Note: the PDK is modified. The flow below ran on ASAP7 with modified .lib files, in which the cells' delays, pin capacitances and power were randomly rescaled. The results are therefore not those of the original ASAP7. The other PDK files (.lef, .gds, wire RC) are unchanged.

## config.mk

```make
export PLATFORM = asap7
export DESIGN_NAME = string_frame_sequencer
export DESIGN_NICKNAME = d
export VERILOG_FILES = /design/src/rtl/string_pkg.sv /design/src/rtl/string_pixel_scale.sv /design/src/rtl/string_frame_sequencer.sv
export SDC_FILE = /design/constraint.sdc
export NUM_CORES = 1
export LEC_CHECK = 0
export ABC_AREA = 0
export BUFFER_PORTS_ARGS = -buffer_cell BUFx3_ASAP7_75t_R
export CAP_MARGIN = 10
export CELL_PAD_IN_SITES_DETAIL_PLACEMENT = 1
export CELL_PAD_IN_SITES_GLOBAL_PLACEMENT = 1
export CORE_AREA = 1 1 13.3 8.6
export CORNER = TC
export CTS_CLUSTER_DIAMETER = 20
export DETAILED_ROUTE_END_ITERATION = 8
export DIE_AREA = 0 0 14.3 9.6
export MAX_ROUTING_LAYER = M5
export PLACE_DENSITY = 0.85
export SYNTH_ARGS = -nofsm -noshare
export SYNTH_HDL_FRONTEND = slang
export SYNTH_HIERARCHICAL = 1
export SYNTH_MINIMUM_KEEP_SIZE = 0
export SYNTH_SLANG_ARGS = --single-unit
export TC_NLDM_LIB_FILES = /design/modified/asap7sc7p5t_AO_RVT_TT_nldm_211120.lib /design/modified/asap7sc7p5t_INVBUF_RVT_TT_nldm_220122.lib /design/modified/asap7sc7p5t_OA_RVT_TT_nldm_211120.lib /design/modified/asap7sc7p5t_SIMPLE_RVT_TT_nldm_211120.lib /design/modified/asap7sc7p5t_SEQ_RVT_TT_nldm_220123.lib
```

## constraint.sdc

```tcl
# times in ps, capacitances in fF
create_clock -name clk -period 230 [get_ports clk]
set_input_delay 11.5 -clock clk [delete_from_list [all_inputs] [get_ports clk]]
set_output_delay 11.5 -clock clk [all_outputs]
set_load 2 [all_outputs]
```

## src/rtl/string_pkg.sv

```systemverilog
// Shared types and constants for the WS2812B string frame sequencer.
// Optional brightness scaling is enabled with STRING_SEQ_BRIGHTNESS_EN.
package string_pkg;

    localparam int PIXEL_W              = 24;
    localparam int CHAN_W               = 8;
    localparam int DEFAULT_GUARD_CYCLES = 2;

    typedef enum logic [2:0] {
        IDLE,
        FETCH,
        RD_WAIT,
        SCALE,
        PRESENT,
        BLANK_REQ,
        BLANK_WAIT
    } seq_state_t;

endpackage

```

## src/rtl/string_pixel_scale.sv

```systemverilog
// Combinational per-channel brightness scaling of a GRB pixel; full scale (255) passes through.
// Only instantiated when STRING_SEQ_BRIGHTNESS_EN is defined.
module string_pixel_scale
    import string_pkg::*;
(
    input  logic [PIXEL_W-1:0] pixel_in,
    input  logic [CHAN_W-1:0]  brightness,
    output logic [PIXEL_W-1:0] pixel_out
);

    for (genvar c = 0; c < PIXEL_W / CHAN_W; c++) begin : g_chan
        logic [2*CHAN_W-1:0] product;

        assign product = {{CHAN_W{1'b0}}, pixel_in[c*CHAN_W +: CHAN_W]}
                       * {{CHAN_W{1'b0}}, brightness};

        assign pixel_out[c*CHAN_W +: CHAN_W] = (brightness == '1)
                                             ? pixel_in[c*CHAN_W +: CHAN_W]
                                             : product[2*CHAN_W-1:CHAN_W];
    end

endmodule

```

## src/rtl/string_frame_sequencer.sv

```systemverilog
// Frame-level controller feeding one WS2812B string driver from a synchronous pixel RAM.
// Define STRING_SEQ_BRIGHTNESS_EN to add the brightness input and the SCALE pipeline state.
module string_frame_sequencer
    import string_pkg::*;
#(
    parameter int                ADDR_W       = 9,
    parameter logic [ADDR_W-1:0] BASE_ADDR    = '0,
    parameter int                GUARD_CYCLES = DEFAULT_GUARD_CYCLES
) (
    input  logic                clk,
    input  logic                rst,
    input  logic                frame_start,
    input  logic [ADDR_W-1:0]   num_leds,
    output logic                mem_rd_en,
    output logic [ADDR_W-1:0]   mem_addr,
    input  logic [PIXEL_W-1:0]  mem_rd_data,
`ifdef STRING_SEQ_BRIGHTNESS_EN
    input  logic [CHAN_W-1:0]   brightness,
`endif
    output logic [PIXEL_W-1:0]  pixel_data,
    output logic                pixel_data_valid,
    output logic                h_blank,
    input  logic                string_ready,
    output logic                busy,
    output logic                frame_done
);

    localparam int                 GUARD_W    = $clog2(GUARD_CYCLES + 1);
    localparam logic [GUARD_W-1:0] GUARD_LOAD = GUARD_W'(GUARD_CYCLES);
    localparam logic [GUARD_W-1:0] GUARD_ONE  = GUARD_W'(1);
    localparam logic [ADDR_W-1:0]  IDX_ONE    = ADDR_W'(1);

    seq_state_t          state;
    seq_state_t          state_next;
    logic [ADDR_W-1:0]   n_q;
    logic [ADDR_W-1:0]   idx_q;
    logic [GUARD_W-1:0]  guard_q;
    logic                ready_eff;
    logic                strobe;

    // The driver's ready is stale for a few cycles after each strobe, so it is masked by the guard.
    assign ready_eff = string_ready && (guard_q == '0);
    assign strobe    = pixel_data_valid || h_blank;

`ifdef STRING_SEQ_BRIGHTNESS_EN
    logic [PIXEL_W-1:0] raw_q;
    logic [PIXEL_W-1:0] scaled;

    string_pixel_scale u_scale (
        .pixel_in   (raw_q),
        .brightness (brightness),
        .pixel_out  (scaled)
    );
`endif

    always_ff @(posedge clk) begin
        if (rst) begin
            state      <= IDLE;
            n_q        <= '0;
            idx_q      <= '0;
            guard_q    <= '0;
            pixel_data <= '0;
`ifdef STRING_SEQ_BRIGHTNESS_EN
            raw_q      <= '0;
`endif
        end else begin
            state <= state_next;

            if (strobe) begin
                guard_q <= GUARD_LOAD;
            end else if (guard_q != '0) begin
                guard_q <= guard_q - GUARD_ONE;
            end

            case (state)
                IDLE: begin
                    if (frame_start) begin
                        n_q   <= num_leds;
                        idx_q <= '0;
                    end
                end
`ifdef STRING_SEQ_BRIGHTNESS_EN
                RD_WAIT: raw_q      <= mem_rd_data;
                SCALE:   pixel_data <= scaled;
`else
                RD_WAIT: pixel_data <= mem_rd_data;
`endif
                PRESENT: begin
                    if (ready_eff) begin
                        idx_q <= idx_q + IDX_ONE;
                    end
                end
                default: ;
            endcase
        end
    end

    // Strobes are combinational from the state so a reset silences them on the very next cycle.
    always_comb begin
        state_next       = state;
        mem_rd_en        = 1'b0;
        mem_addr         = '0;
        pixel_data_valid = 1'b0;
        h_blank          = 1'b0;
        frame_done       = 1'b0;
        busy             = (state != IDLE);

        case (state)
            IDLE: begin
                if (frame_start) begin
                    state_next = (num_leds == '0) ? BLANK_REQ : FETCH;
                end
            end
            FETCH: begin
                mem_rd_en  = 1'b1;
                mem_addr   = BASE_ADDR + idx_q;
                state_next = RD_WAIT;
            end
`ifdef STRING_SEQ_BRIGHTNESS_EN
            RD_WAIT: state_next = SCALE;
            SCALE:   state_next = PRESENT;
`else
            RD_WAIT: state_next = PRESENT;
`endif
            PRESENT: begin
                if (ready_eff) begin
                    pixel_data_valid = 1'b1;
                    state_next       = ((idx_q + IDX_ONE) == n_q) ? BLANK_REQ : FETCH;
                end
            end
            BLANK_REQ: begin
                if (ready_eff) begin
                    h_blank    = 1'b1;
                    state_next = BLANK_WAIT;
                end
            end
            BLANK_WAIT: begin
                if (ready_eff) begin
                    frame_done = 1'b1;
                    state_next = IDLE;
                end
            end
            default: state_next = IDLE;
        endcase
    end

endmodule

```

## asap7_excerpts/config.mk

```make
# Excerpt of asap7/config.mk
# The design's config.mk overrides what is set with ?=.
export DONT_USE_CELLS          = *x1p*_ASAP7* *xp*_ASAP7*
export DONT_USE_CELLS          += SDF* ICG*
export MIN_ROUTING_LAYER       ?= M2
export MIN_CLK_ROUTING_LAYER   ?= M4
export MAX_ROUTING_LAYER       ?= M7
```

## asap7_excerpts/tech.lef

```lef
# Excerpt of asap7/lef/asap7_tech_1x_201209.lef
LAYER M1
  TYPE ROUTING ;
  DIRECTION VERTICAL ;
  PITCH 0.036 ;
  WIDTH 0.018 ;
END M1
LAYER M2
  TYPE ROUTING ;
  DIRECTION HORIZONTAL ;
  WIDTH 0.018 ;
  PITCH 0.045 0.036 ;
END M2
LAYER M3
  TYPE ROUTING ;
  DIRECTION VERTICAL ;
  PITCH 0.036 ;
  WIDTH 0.018 ;
END M3
LAYER M4
  TYPE ROUTING ;
  DIRECTION HORIZONTAL ;
  PITCH 0.048 ;
  WIDTH 0.024 ;
END M4
LAYER M5
  TYPE ROUTING ;
  DIRECTION VERTICAL ;
  PITCH 0.048 ;
  WIDTH 0.024 ;
END M5
LAYER M6
  TYPE ROUTING ;
  DIRECTION HORIZONTAL ;
  PITCH 0.064 ;
  WIDTH 0.032 ;
END M6
LAYER M7
  TYPE ROUTING ;
  DIRECTION VERTICAL ;
  PITCH 0.064 ;
  WIDTH 0.032 ;
  TYPE ROUTING ;
  DIRECTION VERTICAL ;
END M7
# Excerpt of asap7/lef/asap7sc7p5t_28_R_1x_220121a.lef
SITE asap7sc7p5t
  CLASS CORE ;
  SIZE 0.054 BY 0.270 ;
END asap7sc7p5t
```

## asap7_excerpts/setRC.tcl

```tcl
# Excerpt of asap7/setRC.tcl
# kohm/um and fF/um, for estimates until the routed wires are extracted.
set_layer_rc -layer M2 -resistance 4.62311E-02 -capacitance 1.84542E-01
set_layer_rc -layer M3 -resistance 3.63251E-02 -capacitance 1.53955E-01
set_layer_rc -layer M4 -resistance 2.03083E-02 -capacitance 1.89434E-01
set_layer_rc -layer M5 -resistance 1.93005E-02 -capacitance 1.71593E-01
set_layer_rc -layer M6 -resistance 1.18619E-02 -capacitance 1.76146E-01
set_layer_rc -layer M7 -resistance 1.25311E-02 -capacitance 1.47030E-01
set_wire_rc -signal -resistance 3.23151E-02 -capacitance 1.73323E-01
set_wire_rc -clock -resistance 5.13971E-02 -capacitance 1.44549E-01
```

## asap7_excerpts/modified/cells.lib

```liberty
/* modified .lib: these are not the original PDK's values */
/* Excerpt of the modified library that the flow read. Cells: for some kinds of gate, the type with
   the most total area after synthesis. Some cells of the worst setup path after layout are
   included. Delay tables are given for some arcs of that path, cut to the rows and columns near its
   slews and loads. Further tables are examples, with their first few index points only. All files
   have the units and conditions of the first. Other cells, attributes and tables are omitted. */
/* /design/modified/asap7sc7p5t_AO_RVT_TT_nldm_211120.lib (modified) */
library (asap7sc7p5t_AO_RVT_TT_nldm_211120) {
  delay_model : table_lookup;
  capacitive_load_unit (1,ff);
  leakage_power_unit : "1pW";
  time_unit : "1ps";
  voltage_unit : "1V";
  input_threshold_pct_fall : 50;
  input_threshold_pct_rise : 50;
  nom_voltage : 0.7;
  output_threshold_pct_fall : 50;
  output_threshold_pct_rise : 50;
  slew_lower_threshold_pct_fall : 10;
  slew_lower_threshold_pct_rise : 10;
  slew_upper_threshold_pct_fall : 90;
  slew_upper_threshold_pct_rise : 90;
  lu_table_template (delay_template_7x7_x1) {
    variable_1 : input_net_transition;
    variable_2 : total_output_net_capacitance;
  }
  cell (AO21x1_ASAP7_75t_R) {
    area : 0.08748;
    leakage_power () {
      value : 257.226;
    }
    pin (Y) {
      direction : output;
      function : "(A1 * A2) + (B)";
      timing () {
        related_pin : "A1";
        timing_sense : positive_unate;
        timing_type : combinational;
        cell_rise (delay_template_7x7_x1) {
          index_1 ("5, 10, 20");
          index_2 ("0.72, 1.44, 2.88");
          values ( \
            "16.3236, 19.5276, 25.3494", \
            "17.4083, 20.6107, 26.4272", \
            "19.4007, 22.6064, 28.4348" \
          );
        }
      }
    }
    pin (A1) {
      direction : input;
      capacitance : 0.467061;
    }
    pin (A2) {
      direction : input;
      capacitance : 0.478817;
    }
    pin (B) {
      direction : input;
      capacitance : 0.479419;
    }
  }
}
/* /design/modified/asap7sc7p5t_INVBUF_RVT_TT_nldm_220122.lib (modified) */
library (asap7sc7p5t_INVBUF_RVT_TT_nldm_211120) {
  lu_table_template (delay_template_7x7_x1) {
    variable_1 : input_net_transition;
    variable_2 : total_output_net_capacitance;
  }
  cell (BUFx2_ASAP7_75t_R) {
    area : 0.0729;
    leakage_power () {
      value : 210.096;
    }
    pin (Y) {
      direction : output;
      function : "A";
    }
    pin (A) {
      direction : input;
      capacitance : 0.614421;
    }
  }
  cell (BUFx3_ASAP7_75t_R) {
    area : 0.08748;
    pin (Y) {
      direction : output;
      function : "A";
      timing () {
        related_pin : "A";
        timing_sense : positive_unate;
        timing_type : combinational;
        cell_rise (delay_template_7x7_x1) {
          index_1 ("10, 20, 40");
          index_2 ("1.44, 2.88, 5.76");
          values ( \
            "12.1467, 13.8472, 16.8425", \
            "14.4835, 16.1671, 19.1423", \
            "18.1952, 19.929, 22.9539" \
          );
        }
      }
    }
    pin (A) {
      direction : input;
      capacitance : 0.724028;
    }
  }
  cell (INVx1_ASAP7_75t_R) {
    area : 0.04374;
    leakage_power () {
      value : 105.387;
    }
    pin (Y) {
      direction : output;
      function : "!A";
      timing () {
        related_pin : "A";
        timing_sense : negative_unate;
        timing_type : combinational;
        cell_fall (delay_template_7x7_x1) {
          index_1 ("40, 80, 160");
          index_2 ("1.44, 2.88, 5.76");
          values ( \
            "10.8718, 14.9958, 21.3799", \
            "14.4679, 20.2499, 28.7569", \
            "19.0557, 27.063, 38.8743" \
          );
        }
      }
    }
    pin (A) {
      direction : input;
      capacitance : 0.495942;
    }
  }
}
/* /design/modified/asap7sc7p5t_OA_RVT_TT_nldm_211120.lib (modified) */
library (asap7sc7p5t_OA_RVT_TT_nldm_211120) {
  lu_table_template (delay_template_7x7_x1) {
    variable_1 : input_net_transition;
    variable_2 : total_output_net_capacitance;
  }
  power_lut_template (power_template_7x7_x1) {
    variable_1 : input_transition_time;
    variable_2 : total_output_net_capacitance;
  }
  cell (OA211x2_ASAP7_75t_R) {
    area : 0.11664;
    leakage_power () {
      value : 224.993;
    }
    pin (Y) {
      direction : output;
      function : "(A1 * B * C) + (A2 * B * C)";
      timing () {
        related_pin : "A1";
        timing_sense : positive_unate;
        timing_type : combinational;
        cell_rise (delay_template_7x7_x1) {
          index_1 ("5, 10");
          index_2 ("1.44, 2.88, 5.76");
          values ( \
            "21.0999, 24.4578, 30.0642", \
            "22.23, 25.5921, 31.1919" \
          );
        }
      }
      internal_power () {
        related_pin : "C";
        when : "(!A1 * A2 * B)";
        rise_power (power_template_7x7_x1) {
          index_1 ("5, 10");
          index_2 ("1.44, 2.88");
          values ( \
            "0.173328, 0.179022", \
            "0.171513, 0.177335" \
          );
        }
      }
    }
    pin (A1) {
      direction : input;
      capacitance : 0.429521;
    }
    pin (A2) {
      direction : input;
      capacitance : 0.454879;
    }
    pin (B) {
      direction : input;
      capacitance : 0.346555;
    }
    pin (C) {
      direction : input;
      capacitance : 0.35592;
    }
  }
}
/* /design/modified/asap7sc7p5t_SIMPLE_RVT_TT_nldm_211120.lib (modified) */
library (asap7sc7p5t_SIMPLE_RVT_TT_nldm_211120) {
  lu_table_template (delay_template_7x7_x1) {
    variable_1 : input_net_transition;
    variable_2 : total_output_net_capacitance;
  }
  power_lut_template (power_template_7x7_x1) {
    variable_1 : input_transition_time;
    variable_2 : total_output_net_capacitance;
  }
  cell (AND3x1_ASAP7_75t_R) {
    area : 0.08748;
    leakage_power () {
      value : 222.68;
    }
    pin (Y) {
      direction : output;
      function : "(A * B * C)";
      timing () {
        related_pin : "A";
        timing_sense : positive_unate;
        timing_type : combinational;
        cell_rise (delay_template_7x7_x1) {
          index_1 ("5, 10");
          index_2 ("0.72, 1.44, 2.88");
          values ( \
            "11.8277, 13.8702, 17.3633", \
            "12.5275, 14.5955, 18.0484" \
          );
        }
      }
    }
    pin (A) {
      direction : input;
      capacitance : 0.501292;
    }
    pin (B) {
      direction : input;
      capacitance : 0.470063;
    }
    pin (C) {
      direction : input;
      capacitance : 0.469446;
    }
  }
  cell (NAND2x1_ASAP7_75t_R) {
    area : 0.08748;
    leakage_power () {
      value : 226.264;
    }
    pin (Y) {
      direction : output;
      function : "(!A) + (!B)";
      timing () {
        related_pin : "A";
        timing_sense : negative_unate;
        timing_type : combinational;
        cell_rise (delay_template_7x7_x1) {
          index_1 ("5, 10");
          index_2 ("0.72, 1.44");
          values ( \
            "6.74512, 8.67185", \
            "7.86013, 9.8501" \
          );
        }
      }
      internal_power () {
        related_pin : "B";
        rise_power (power_template_7x7_x1) {
          index_1 ("5, 10, 20");
          index_2 ("0.72, 1.44, 2.88");
          values ( \
            "0.12991, 0.135077, 0.139263", \
            "0.124799, 0.128848, 0.133531", \
            "0.119743, 0.122824, 0.12749" \
          );
        }
      }
    }
    pin (A) {
      direction : input;
      capacitance : 1.12881;
    }
    pin (B) {
      direction : input;
      capacitance : 1.12898;
    }
  }
  cell (NOR2x1_ASAP7_75t_R) {
    area : 0.08748;
    leakage_power () {
      value : 147.713;
    }
    pin (Y) {
      direction : output;
      function : "(!A * !B)";
      timing () {
        related_pin : "B";
        timing_sense : negative_unate;
        timing_type : combinational;
        cell_rise (delay_template_7x7_x1) {
          index_1 ("40, 80, 160");
          index_2 ("0.72, 1.44, 2.88");
          values ( \
            "9.56212, 12.4525, 16.995", \
            "12.1392, 16.0784, 22.1435", \
            "15.4124, 20.6677, 28.9216" \
          );
        }
      }
    }
    pin (A) {
      direction : input;
      capacitance : 0.981333;
    }
    pin (B) {
      direction : input;
      capacitance : 0.996836;
    }
  }
  cell (OR3x1_ASAP7_75t_R) {
    area : 0.08748;
    pin (Y) {
      direction : output;
      function : "(A) + (B) + (C)";
      timing () {
        related_pin : "C";
        timing_sense : positive_unate;
        timing_type : combinational;
        cell_fall (delay_template_7x7_x1) {
          index_1 ("10, 20");
          index_2 ("5.76, 11.52, 23.04");
          values ( \
            "40.0845, 55.7753, 86.4911", \
            "41.8002, 57.491, 88.1992" \
          );
        }
      }
    }
    pin (A) {
      direction : input;
      capacitance : 0.461377;
    }
    pin (B) {
      direction : input;
      capacitance : 0.431388;
    }
    pin (C) {
      direction : input;
      capacitance : 0.431611;
    }
  }
  cell (OR4x1_ASAP7_75t_R) {
    area : 0.10206;
    leakage_power () {
      value : 150.117;
    }
    pin (Y) {
      direction : output;
      function : "(A) + (B) + (C) + (D)";
    }
    pin (A) {
      direction : input;
      capacitance : 0.465016;
    }
    pin (B) {
      direction : input;
      capacitance : 0.430447;
    }
    pin (C) {
      direction : input;
      capacitance : 0.427266;
    }
    pin (D) {
      direction : input;
      capacitance : 0.442441;
    }
  }
  cell (XNOR2x2_ASAP7_75t_R) {
    area : 0.16038;
    leakage_power () {
      value : 465.978;
    }
    pin (Y) {
      direction : output;
      function : "(A * B) + (!A * !B)";
      timing () {
        related_pin : "A";
        timing_sense : positive_unate;
        timing_type : combinational;
        when : "B";
        cell_rise (delay_template_7x7_x1) {
          index_1 ("5, 10");
          index_2 ("1.44, 2.88, 5.76");
          values ( \
            "17.8753, 20.892, 26.0726", \
            "18.8178, 21.8341, 27.0158" \
          );
        }
      }
    }
    pin (A) {
      direction : input;
      capacitance : 0.758671;
    }
    pin (B) {
      direction : input;
      capacitance : 0.733471;
    }
  }
}
/* /design/modified/asap7sc7p5t_SEQ_RVT_TT_nldm_220123.lib (modified) */
library (asap7sc7p5t_SEQ_RVT_TT_nldm_220123) {
  lu_table_template (delay_template_7x7) {
    variable_1 : input_net_transition;
    variable_2 : total_output_net_capacitance;
  }
  power_lut_template (passive_power_template_7x1) {
    variable_1 : input_transition_time;
  }
  cell (DFFHQNx1_ASAP7_75t_R) {
    area : 0.2916;
    leakage_power () {
      value : 353.795;
    }
    pin (QN) {
      direction : output;
      function : "IQN";
      timing () {
        related_pin : "CLK";
        timing_sense : non_unate;
        timing_type : rising_edge;
        cell_rise (delay_template_7x7) {
          index_1 ("10, 20");
          index_2 ("5.76, 11.52");
          values ( \
            "48.5768, 63.9395", \
            "50.6958, 66.0582" \
          );
        }
      }
    }
    pin (CLK) {
      direction : input;
      capacitance : 0.436757;
      internal_power () {
        when : "(!D * !QN)";
        fall_power (passive_power_template_7x1) {
          index_1 ("5, 10");
          values ( \
            "0.56236, 0.558997" \
          );
        }
      }
    }
    pin (D) {
      direction : input;
      capacitance : 0.514116;
    }
    ff (IQN,IQNN) {
      clocked_on : "CLK";
      next_state : "!D";
    }
  }
}
```

Results with the modified .lib:
* Cells and area after synthesis, for the excerpt's cell types *
cells by type
  library cell      count  area of all instances (um^2)
  DFFHQNx1          47     13.705
  OA211x2           35     4.082
  NAND2x1           41     3.587
  BUFx2             47     3.426
  INVx1             39     1.706
  XNOR2x2           10     1.604
  NOR2x1            14     1.225
  AO21x1            9      0.787
  OR4x1             7      0.714
  AND3x1            8      0.700
  OR3x1             7      0.612
  BUFx3             2      0.175
  other types (14)  35     3.980
  all cells         301    36.304

* Worst setup path after layout, arc by arc *
With extracted wires. A load is pins plus wire; the timer also models wire resistance, so a delay can differ from the table's value at that load.

start of the path
  path kind = reg2out
  clock arrival at the launching flip-flop = 40.6 ps

arc by arc
  library cell  arc        edges         wire delay to the input (ps)  slew at the input (ps)  load (fF)  arc delay (ps)  arrival at the output (ps)
  DFFHQNx1      CLK -> QN  rise -> rise  0.0                           18.8                    5.82       50.2            90.8
  INVx1         A -> Y     rise -> fall  0.7                           41.0                    3.10       15.5            107.0
  OR3x1         C -> Y     fall -> fall  0.2                           18.4                    11.38      54.9            162.1
  NOR2x1        B -> Y     fall -> rise  3.6                           73.4                    0.81       12.2            177.9
  BUFx3         A -> Y     rise -> rise  0.0                           15.0                    2.22       14.2            192.1

at the end point
  arrival = 192.4 ps
  required time = 218.5 ps
  slack = 26.1 ps

Results with the modified .lib:
==> run summary <==
TIMING
----------------------------------------------------------------------------------
Maximum clock skew at final layout                                        2.808 ps
Setup repair after global routing missed its margin                          false
Headroom to the max-slew limit                                              57.21%
Final setup violation count                                                      0
Number of failing hold endpoints at the final stage                              0
Number of pins exceeding their max-slew limit in the final report                0
Pin slew with the least headroom to its limit                             136.9 ps
Highest clock rate                                                        4906 MHz
Final worst path period need                                              203.9 ps
Period Utilization, post-route                                              88.63%
Accumulated negative setup slack                                              0 ps

WORST SETUP PATH
----------------------------------------------------------------------------------
Arr. time, crit path                                                        192 ps
Source of the worst register-to-register timing path                      idx_q[3]
Max stage delay on crit path                                                 55 ps
WP data required                                                            219 ps
Flop2flop setup slack                                                        30 ps
Critical Path Sink                                                     mem_addr[4]
Crit path cell chain                                                  INVx1 -> OR3x1 -> NOR2x1 -> BUFx3
Worst-path cell with the longest stage delay                          OR3x1_ASAP7_75t_R
Register-to-Register Path Depth                                                  5
Sort of element at the end of the critical path                         output pin
Critical path class                                                   register to output pin
Kind of start point of the critical path                                  register
Terminus of the critical flop-to-flop path                                idx_q[8]
Timing startpoint of the critical path                                    state[1]
Worst Path Max Fanout                                                           10

FINAL LAYOUT
----------------------------------------------------------------------------------
Most frequent cells in the layout                                     BUFx3_ASAP7_75t_R (80), DFFHQNx1_ASAP7_75t_R (47), NAND2x1_ASAP7_75t_R (41)
Layout Area Growth over Synthesis                                           23.66%
Non-Filler Cell Area, Final                                             44.89 um^2
Antenna cell count                                                               0
Most common cell after layout, fill and taps aside                    BUFx3_ASAP7_75t_R
Net count of the finished layout                                               411
Share of final-layout standard cells stronger than drive strength 1         49.33%

SYNTHESIS
----------------------------------------------------------------------------------
Post-synth cell types                                                           26
Sequential element share of the synthesized area                            37.75%
Synthesized instance count                                                     301
Synthesis warning total                                                         32
Syn_nets                                                                       338
Top flip-flop cell by instance count after synthesis                  DFFHQNx1_ASAP7_75t_R
Post-synthesis async set-or-reset flop share                                    0%
Area contributors post-synth                                          DFFHQNx1_ASAP7_75t_R (38%), OA211x2_ASAP7_75t_R (11%), NAND2x1_ASAP7_75t_R (9.9%), BUFx2_ASAP7_75t_R (9.4%), INVx1_ASAP7_75t_R (4.7%)
Cell area after synthesis                                               36.30 um^2
Leading area contributor after synthesis                              DFFHQNx1_ASAP7_75t_R
Total of flip-flops plus latches after synthesis                                47
Mean instance size in the synthesized netlist                          0.1206 um^2
Fraction of synthesized cell area taken by the top area cell type           37.75%

CTS
----------------------------------------------------------------------------------
Clock root buffer master                                              BUFx4_ASAP7_75t_R
Clock transition at path regs                                                19 ps
Total number of H-tree levels                                                    2
CTS tree                                                                     built
Post-cts sizing count                                                            0
Max clock buf depth                                                              2
Latest clock arrival within the worst-skew pair                              41 ps
Total CTS buffers                                                                5
Clock Sinks                                                                     47

GRT
----------------------------------------------------------------------------------
Wire length of the first global-routing pass                              1.307 mm
Total overflow reported by the global router                                     0
Vias in the first global route                                                2764
Maximum number of pins on one net before global-route repair                    49
Total track usage                                                           9.688%

DETAILED ROUTING
----------------------------------------------------------------------------------
Routed Antenna Nets                                                              0
Final wirelength                                                            808 um
Number of vias after detailed routing                                         2719
Via density per instance                                                     6.338
First-pass DRT Iterations                                                        3
Post-DR wirelength/cell                                                   1.883 um
Violation count after the first detailed-route iteration                        70
Number of remaining DRC errors                                                   0

POWER AND IR DROP
----------------------------------------------------------------------------------
Power density over the cells                                          12140 nW/um^2
IR drop worst, VDD                                                        3.906 mV
P_leak                                                                  0.07432 uW

FLOORPLANNING
----------------------------------------------------------------------------------
Die Height                                                                9.600 um
Die boundary width                                                        14.30 um
Full die area                                                           137.3 um^2
Effective utilization at floorplan                                          40.63%
Row count                                                                       27
I/O pin total                                                                   75
Core footprint                                                          89.36 um^2

RUN
----------------------------------------------------------------------------------
Count of maximum capacitance violations                                          0

PLACEMENT
----------------------------------------------------------------------------------
Final Wtd Congestion                                                        0.5888
Placement-stage cell area                                               41.28 um^2
I/O Buffers                                                                     74
HPWL after detailed placement                                             585.2 um

RUN STATUS
----------------------------------------------------------------------------------
Result of the run                                                        completed

WORST HOLD PATH
----------------------------------------------------------------------------------
Class of the tightest hold or removal check                           input pin to register

[Yosys cell counts, types with 2 or more instances]
library cell / instances
NAND2x1_ASAP7_75t_R: 41
BUFx3_ASAP7_75t_R: 2
DFFHQNx1_ASAP7_75t_R: 47
NOR2x1_ASAP7_75t_R: 14
AOI21x1_ASAP7_75t_R: 6
OA21x2_ASAP7_75t_R: 7
OAI21x1_ASAP7_75t_R: 4
AND3x1_ASAP7_75t_R: 8
OR4x1_ASAP7_75t_R: 7
BUFx2_ASAP7_75t_R: 47
OR3x1_ASAP7_75t_R: 7
XOR2x2_ASAP7_75t_R: 2
AND2x2_ASAP7_75t_R: 4
OA211x2_ASAP7_75t_R: 35
XNOR2x2_ASAP7_75t_R: 10
OR2x2_ASAP7_75t_R: 2
INVx1_ASAP7_75t_R: 39
OR5x1_ASAP7_75t_R: 3
AO21x1_ASAP7_75t_R: 9
[report_power, final]
group / internal, uW / switching (uW)
logic: 61.9 / 49.5
clock network: 85.0 / 81.4
registers: 256 / 11.2
[how the worst min path moves through the flow]
stage,cells past startpoint,slack (ps),endpoint,start
after global placement,2,29,state[1],rst
after detailed placement,2,29,state[1],rst
after global routing,3,0.9,guard_q[1],string_ready
final,3,2,guard_q[1],string_ready
after floorplan,2,28,state[1],rst
after CTS,3,1,guard_q[1],string_ready
[routing by layer]
metal,part of all wire [%],GRT usage (%),wire length [um],vias up
M6,0,-,0,0
M1,-,-,-,1107
M7,0,-,0,-
M3,44,13.70,354,150
M4,8.2,2.985,66,54
M2,42,16.34,342,1408
M5,5.6,3.535,45,0
[logic make-up (layout without fill, tap and decap cells)]
logic type	Yosys count	after routing	synth area share [%]
buf+inv	89	163	15.02
xor+xnor	12	12	5.301
simple gates	90	90	22.61
flops	47	47	37.75
compound gates	63	63	19.32
[flip-flops by register name, indices dropped and copies added (netlist names)]
register    flops
guard_q         2
idx_q           9
n_q             9
pixel_data     24
state           3
[final cells by class]
type / count / area, um^2
fillers: 620 / 44.47
multi-input cells: 165 / 17.15
flip-flops and latches: 47 / 13.71
repair buffers: 116 / 9.696
inverters: 39 / 1.706
well taps: 54 / 1.575
clock buffers: 7 / 0.9769
clock inverters: 1 / 0.08748
[per-stage QoR]
step,std cells,util [%],setup slack (ps),hold slack [ps],power (uW)
after global placement,386,46.19,30.09,28.59,375.0
after floorplan,301,-,12.16,28.21,353.5
after detailed placement,386,46.19,27.69,28.83,376.3
after CTS,429,50.24,25.43,1.107,547.3
after global routing,429,50.24,17.70,0.8538,560.0
final,429,50.24,26.15,2.074,545.1
[what timing repair did]
action	CTS	global route
hold endpoints to repair	39	0
hold buffers	35	0
setup buffers	0	0
[critical path, delay by kind of cell (launching register included)]
family | cells | cell delay, ps
flip-flops | 1 | 50
AND/OR/NAND/NOR | 2 | 67
buffers and inverters | 2 | 30
No activity file was read; power rests on OpenSTA's default activity.
